<file path="config.mk">
export PLATFORM = asap7
export DESIGN_NAME = uart_loader_flat
export DESIGN_NICKNAME = d
export VERILOG_FILES = /design/src/rtl/bali_uart_pkg.sv /design/src/rtl/uart_loader_if.sv /design/src/rtl/uart_loader.sv /design/src/flat_wrapper.sv
export SDC_FILE = /design/constraint.sdc
export NUM_CORES = 1
export LEC_CHECK = 0
export BUFFER_PORTS_ARGS = -buffer_cell BUFx4_ASAP7_75t_R
export CAP_MARGIN = 5
export CORE_MARGIN = 3
export CORE_UTILIZATION = 54
export CORNER = TC
export DETAILED_ROUTE_END_ITERATION = 16
export GPL_ROUTABILITY_DRIVEN = 1
export PLACE_DENSITY_LB_ADDON = 0.08
export SETUP_SLACK_MARGIN = 5.0
export SYNTH_ARGS = -nofsm -noshare
export SYNTH_HDL_FRONTEND = slang
export SYNTH_SLANG_ARGS = --single-unit
</file>
<file path="constraint.sdc">
# times in ps, capacitances in fF
create_clock -name clk -period 400 [get_ports clk]
set_input_delay 80 -clock clk [delete_from_list [all_inputs] [get_ports clk]]
set_output_delay 80 -clock clk [all_outputs]
set_load 1 [all_outputs]
</file>
<file path="src/rtl/bali_uart_pkg.sv">
// bali_uart_pkg: shared state, error codes and frame constants for the UART loader
package bali_uart_pkg;
  typedef enum logic [1:0] {IDLE, LEN_LO, DATA, CSUM} state_t;
  typedef enum logic [1:0] {ERR_NONE = 2'd0, ERR_CSUM = 2'd1, ERR_TIMEOUT = 2'd2, ERR_LEN = 2'd3} err_t;
  localparam int HDR_BYTES = 2;
endpackage

</file>
<file path="src/rtl/uart_loader_if.sv">
// uart_loader_if: received-byte input, memory write port and status of the loader
interface uart_loader_if #(parameter int ADDR_WIDTH = 16);
  import bali_uart_pkg::*;
  logic rx_done;
  logic [7:0] rx_data;
  logic mem_we;
  logic [ADDR_WIDTH-1:0] mem_addr;
  logic [7:0] mem_wdata;
  logic busy;
  logic load_done;
  logic load_err;
  err_t err_code;
  modport master (
    output rx_done, rx_data,
    input mem_we, mem_addr, mem_wdata, busy, load_done, load_err, err_code
  );
  modport slave (
    input rx_done, rx_data,
    output mem_we, mem_addr, mem_wdata, busy, load_done, load_err, err_code
  );
endinterface

</file>
<file path="src/rtl/uart_loader.sv">
// uart_loader: writes a length-prefixed, checksummed byte image from uart_rx into memory
module uart_loader
  import bali_uart_pkg::*;
#(
  parameter int ADDR_WIDTH = 16,
  parameter int TIMEOUT_CYCLES = 50000
) (
  input logic clk,
  input logic rst,
  uart_loader_if.slave bus
);
  localparam int TW = $clog2(TIMEOUT_CYCLES + 1);
  state_t state;
  logic [7:0] len_hi, sum;
  logic [15:0] len, len_next;
  logic [ADDR_WIDTH:0] cnt;
  logic [TW-1:0] tcnt;
  logic last, expired, too_long;
  assign len_next = {len_hi, bus.rx_data};
  assign last = (32'(cnt) + 32'd1) == 32'(len);
  assign too_long = 32'(len_next) > (32'd1 << ADDR_WIDTH);
  assign expired = state != IDLE && tcnt == TW'(TIMEOUT_CYCLES - 1);
  // rx_done is checked before expiry so a byte arriving on the last cycle still counts
  always_ff @(posedge clk) begin
    if (rst) begin
      state <= IDLE;
      len_hi <= '0;
      len <= '0;
      sum <= '0;
      cnt <= '0;
      tcnt <= '0;
      bus.mem_we <= 1'b0;
      bus.mem_addr <= '0;
      bus.mem_wdata <= '0;
      bus.busy <= 1'b0;
      bus.load_done <= 1'b0;
      bus.load_err <= 1'b0;
      bus.err_code <= ERR_NONE;
    end else begin
      bus.mem_we <= 1'b0;
      bus.load_done <= 1'b0;
      bus.load_err <= 1'b0;
      tcnt <= (bus.rx_done || state == IDLE) ? '0 : tcnt + 1'b1;
      if (bus.rx_done) begin
        case (state)
          IDLE: begin
            len_hi <= bus.rx_data;
            bus.err_code <= ERR_NONE;
            bus.busy <= 1'b1;
            state <= LEN_LO;
          end
          LEN_LO: begin
            len <= len_next;
            sum <= '0;
            cnt <= '0;
            if (too_long) begin
              state <= IDLE;
              bus.busy <= 1'b0;
              bus.load_err <= 1'b1;
              bus.err_code <= ERR_LEN;
            end else state <= len_next == 16'd0 ? CSUM : DATA;
          end
          DATA: begin
            bus.mem_we <= 1'b1;
            bus.mem_addr <= cnt[ADDR_WIDTH-1:0];
            bus.mem_wdata <= bus.rx_data;
            sum <= sum + bus.rx_data;
            cnt <= cnt + 1'b1;
            if (last) state <= CSUM;
          end
          CSUM: begin
            state <= IDLE;
            bus.busy <= 1'b0;
            if (bus.rx_data == sum) bus.load_done <= 1'b1;
            else begin
              bus.load_err <= 1'b1;
              bus.err_code <= ERR_CSUM;
            end
          end
        endcase
      end else if (expired) begin
        state <= IDLE;
        bus.busy <= 1'b0;
        bus.load_err <= 1'b1;
        bus.err_code <= ERR_TIMEOUT;
      end
    end
  end
endmodule

</file>
<file path="src/flat_wrapper.sv">
// flat-port wrapper written by rule: the top's interface ports become plain ports
module uart_loader_flat import bali_uart_pkg::*;
#(
  parameter int ADDR_WIDTH = 16,
  parameter int TIMEOUT_CYCLES = 50000
)
  (clk, rst, bus_rx_done, bus_rx_data, bus_mem_we, bus_mem_addr, bus_mem_wdata, bus_busy, bus_load_done, bus_load_err, bus_err_code);
  uart_loader_if #(.ADDR_WIDTH(ADDR_WIDTH)) bus_i ();
  input logic clk;
  input logic rst;
  input wire logic [$bits(bus_i.rx_done)-1:0] bus_rx_done;
  input wire logic [$bits(bus_i.rx_data)-1:0] bus_rx_data;
  output wire logic [$bits(bus_i.mem_we)-1:0] bus_mem_we;
  output wire logic [$bits(bus_i.mem_addr)-1:0] bus_mem_addr;
  output wire logic [$bits(bus_i.mem_wdata)-1:0] bus_mem_wdata;
  output wire logic [$bits(bus_i.busy)-1:0] bus_busy;
  output wire logic [$bits(bus_i.load_done)-1:0] bus_load_done;
  output wire logic [$bits(bus_i.load_err)-1:0] bus_load_err;
  output wire logic [$bits(bus_i.err_code)-1:0] bus_err_code;
  assign bus_i.rx_done = bus_rx_done;
  assign bus_i.rx_data = bus_rx_data;
  assign bus_mem_we = bus_i.mem_we;
  assign bus_mem_addr = bus_i.mem_addr;
  assign bus_mem_wdata = bus_i.mem_wdata;
  assign bus_busy = bus_i.busy;
  assign bus_load_done = bus_i.load_done;
  assign bus_load_err = bus_i.load_err;
  assign bus_err_code = bus_i.err_code;
  uart_loader #(.ADDR_WIDTH(ADDR_WIDTH), .TIMEOUT_CYCLES(TIMEOUT_CYCLES)) u_core (.clk(clk), .rst(rst), .bus(bus_i));
endmodule
</file>
==> flow_summary.toml <==
[timing]
rsz0062_at_grt = "yes"
setup_viol = 0
hold_ws_ps = 33.8
maxSlewHeadroom_pct = 52.6
report.final.slew_viol_count = 0
min_period_ps = 389
worst_slew_pin_slew_ps = 152
hold_violations = 0
fmax_mhz = 2570
finalCritPeriodShare_pct = 97.2
finClkSkew_ps = 4.85

[clock_tree]
path_clk_slew_ps = 29
clk_path_buf_depth = 2
root_buffer = "BUFx4"
cts_buffers = 9
clk_latency_ps = 67
htree_levels = 3
cts_num_sinks = 97
cts_tree = "built"
holdBufCountCts = 0

[grt]
grt_use_total_pct = 5.48
grt-ovfl-total = 0
grt_max_degree = 35
grt_first_pass_wirelength_um = 2150
first_global_vias = 4335

[finish]
area_growth_pct = 10.1
drive_gt1_share_pct = 35.3
final_area_um2 = 77.3
nFillCells = 691
ff_latch_area_um2 = 28.3
fin_nets = 583
multi_input_area_um2 = 35.8
diodes = 0
final_cell_count_no_fill = 654

[routing]
drt_first_pass_iters = 4
routedWlPerCell_um = 2.07
wl_m2_um = 548
drcViolationCount = 0
ant_nets = 0
dr_wl_m3_um = 648
num_vias = 4679
wl_m4_um = 129
routed_via_density = 7.15
drt_first_iter_violations = 92
drt-total-wl_um = 1360

[yosys]
synth_ff_type = "DFFHQNx1"
async_reset_ff_share_pct = 0
synth_most_common_cell = "DFFHQNx1"
yosys_warnings = 1
synth_commonest_cells = "DFFHQNx1, INVx1, OA211x2"
synth_top_area_cell = "DFFHQNx1"
synth_seq_cells = 97
ys_top_cells_by_area = "DFFHQNx1, OA211x2, XNOR2x2"
netlist_instances = 535
synth.yosys.seq_area_share_pct = 40.3
synth_nets = 551
netlist.area_leader.share_pct = 40.3
avgSynthCellArea_um2 = 0.131
synthesis.area_um2 = 70.2
ys_types = 32

[min_path]
min_to = "u_core.bus.load_err$_SDFF_PP0_"
hp-class = "in -> reg"
min-delay-start = "rst"
hold_depth = 2

[setup_path]
reg2reg_setup_slack_ps = 11
critPathTopFamily = "adder cells"
end_kind = "flop"
cp_max_fo = 2
reg2reg_depth = 14
cp.buffers_inverters = 4
cp.arrival_ps = 444
cpPeakStageDelay_ps = 62
start_kind = "flop"
cpMostUsedCell = "FAx1"
r2r_start = "u_core.sum[0]$_SDFFE_PP0P_"
cpMaxStageDelayCell = "DFFHQNx1"
crit_chain = "INVx2 -> NAND2x2 -> FAx1 -> INVx1 -> FAx1 -> FAx1 -> INVx1 -> FAx1 -> INVx1 -> MAJx2 -> MAJx2 -> XNOR2x2 -> AO21x1 -> OA21x2"
path_class = "reg -> reg"
rr_endpoint = "u_core.sum[7]$_SDFFE_PP0P_"
cp_data_required_time_ps = 455

[placement]
routabilityCongestion = 0.553
dp_cells = 638
dp_hpwl_um = 1000
placed_area_um2 = 75.5
io_buffers = 40

[die]
coreArea_um2 = 126
die_h_um = 17.4
die_area_um2 = 303
fp.dieW_um = 17.4
start_util_pct = 55.9
io_pins = 41
rows = 41

[pwr]
ir_drop_uv = 2470
p_leak_nw = 73.2
power.density_nw_per_um2 = 7590

[status]
status = "completed"

[job]
maxCapViolations = 0
## cell type report
cell class	count	area share (%)
Clock buffer	13	1.96
Clock inverter	3	0.321
Inverter	75	4.26
Multi-Input combinational cell	325	46.3
Sequential cell	97	36.6
Tap cell	82	3.09
Timing Repair Buffer	59	7.43
## per-layer routing
layer / global-route usage, % / part of all wire, %
M2: 12.1 / 40
M3: 10.6 / 48
M4: 2.29 / 9.5
M5: 1.67 / 2.1
M6: 0 / 0
M7: 0 / 0
## state kept, by name, summed over array words and instances, names as in the netlist, 2 cells and up
signal,count
u_core.tcnt,16
u_core.bus.err_code,2
u_core.len,16
u_core.bus.mem_wdata,8
u_core.len_hi,8
u_core.sum,8
u_core.cnt,17
u_core.state,2
u_core.bus.mem_addr,16
## per-stage QoR
stage	worst slack, ps	utilization (%)	setup TNS [ps]	power (mW)
after floorplan	-9.82	-	-9.82	0.414
after global placement	-25.8	60.2	-43.2	0.429
after detailed placement	-33.1	60.2	-57.6	0.430
after CTS	6.44	61.6	0	0.589
after global routing	-2.43	61.6	-2.43	0.604
final	11.3	61.6	0	0.587
## cells in the final DEF, fill, tap and decap left out, drive strengths merged
master,count
DFFHQN,97
INV,78
BUF,72
OA211,50
NAND2,39
AO21,36
OR3,25
XNOR2,24
AND3,23
OAI21,16
XOR2,13
OR2,12
OA21,12
AND2,11
OR4,9
AOI21,7
AO32,7
OR5,6
AND4,6
AND5,5
OAI22,5
FA,5
NOR2,4
MAJ,3
NOR3,2
AOI22,2
NAND3,1
AO31,1
OA22,1
## cells by family (layout without fill, tap and decap cells)
| kind of cell | after synthesis | in the layout | synth area share, % |
|---|---|---|---|
| AO/OA/AOI/OAI | 137 | 137 | 21.5 |
| XOR/XNOR | 37 | 37 | 8.50 |
| adder cells (fa/ha/maj) | 8 | 8 | 2.02 |
| buffers and inverters | 113 | 150 | 8.75 |
| flip-flops | 97 | 97 | 40.3 |
| AND/OR/NAND/NOR | 143 | 143 | 18.9 |
## power by group
| group | internal [mW] | switching, mW | total (mW) |
|---|---|---|---|
| combinational | 0.0531 | 0.0443 | 0.0975 |
| sequential | 0.306 | 0.0137 | 0.320 |
| clock | 0.0721 | 0.0969 | 0.169 |
## repair_timing
action / CTS / global route
setup endpoints to repair: 1 / 2
setup buffers: 0 / 0
pin swaps: 1 / 8
endpoints found under the hold margin: 0 / 0
resized for setup: 0 / 1
## worst max-delay path by stage
stage | start | endpoint | slack (ps) | cells after the start
after floorplan | bus_rx_data[0] | u_core.sum[7]$_SDFFE_PP0P_ | -10 | 14
after global placement | bus_rx_data[1] | u_core.sum[7]$_SDFFE_PP0P_ | -26 | 14
after detailed placement | bus_rx_data[1] | u_core.sum[7]$_SDFFE_PP0P_ | -33 | 14
after CTS | u_core.sum[0]$_SDFFE_PP0P_ | u_core.sum[7]$_SDFFE_PP0P_ | 6 | 14
after global routing | u_core.sum[0]$_SDFFE_PP0P_ | u_core.sum[7]$_SDFFE_PP0P_ | -2 | 14
final | u_core.sum[0]$_SDFFE_PP0P_ | u_core.sum[7]$_SDFFE_PP0P_ | 11 | 14
Power figures use the tool's default switching activity.
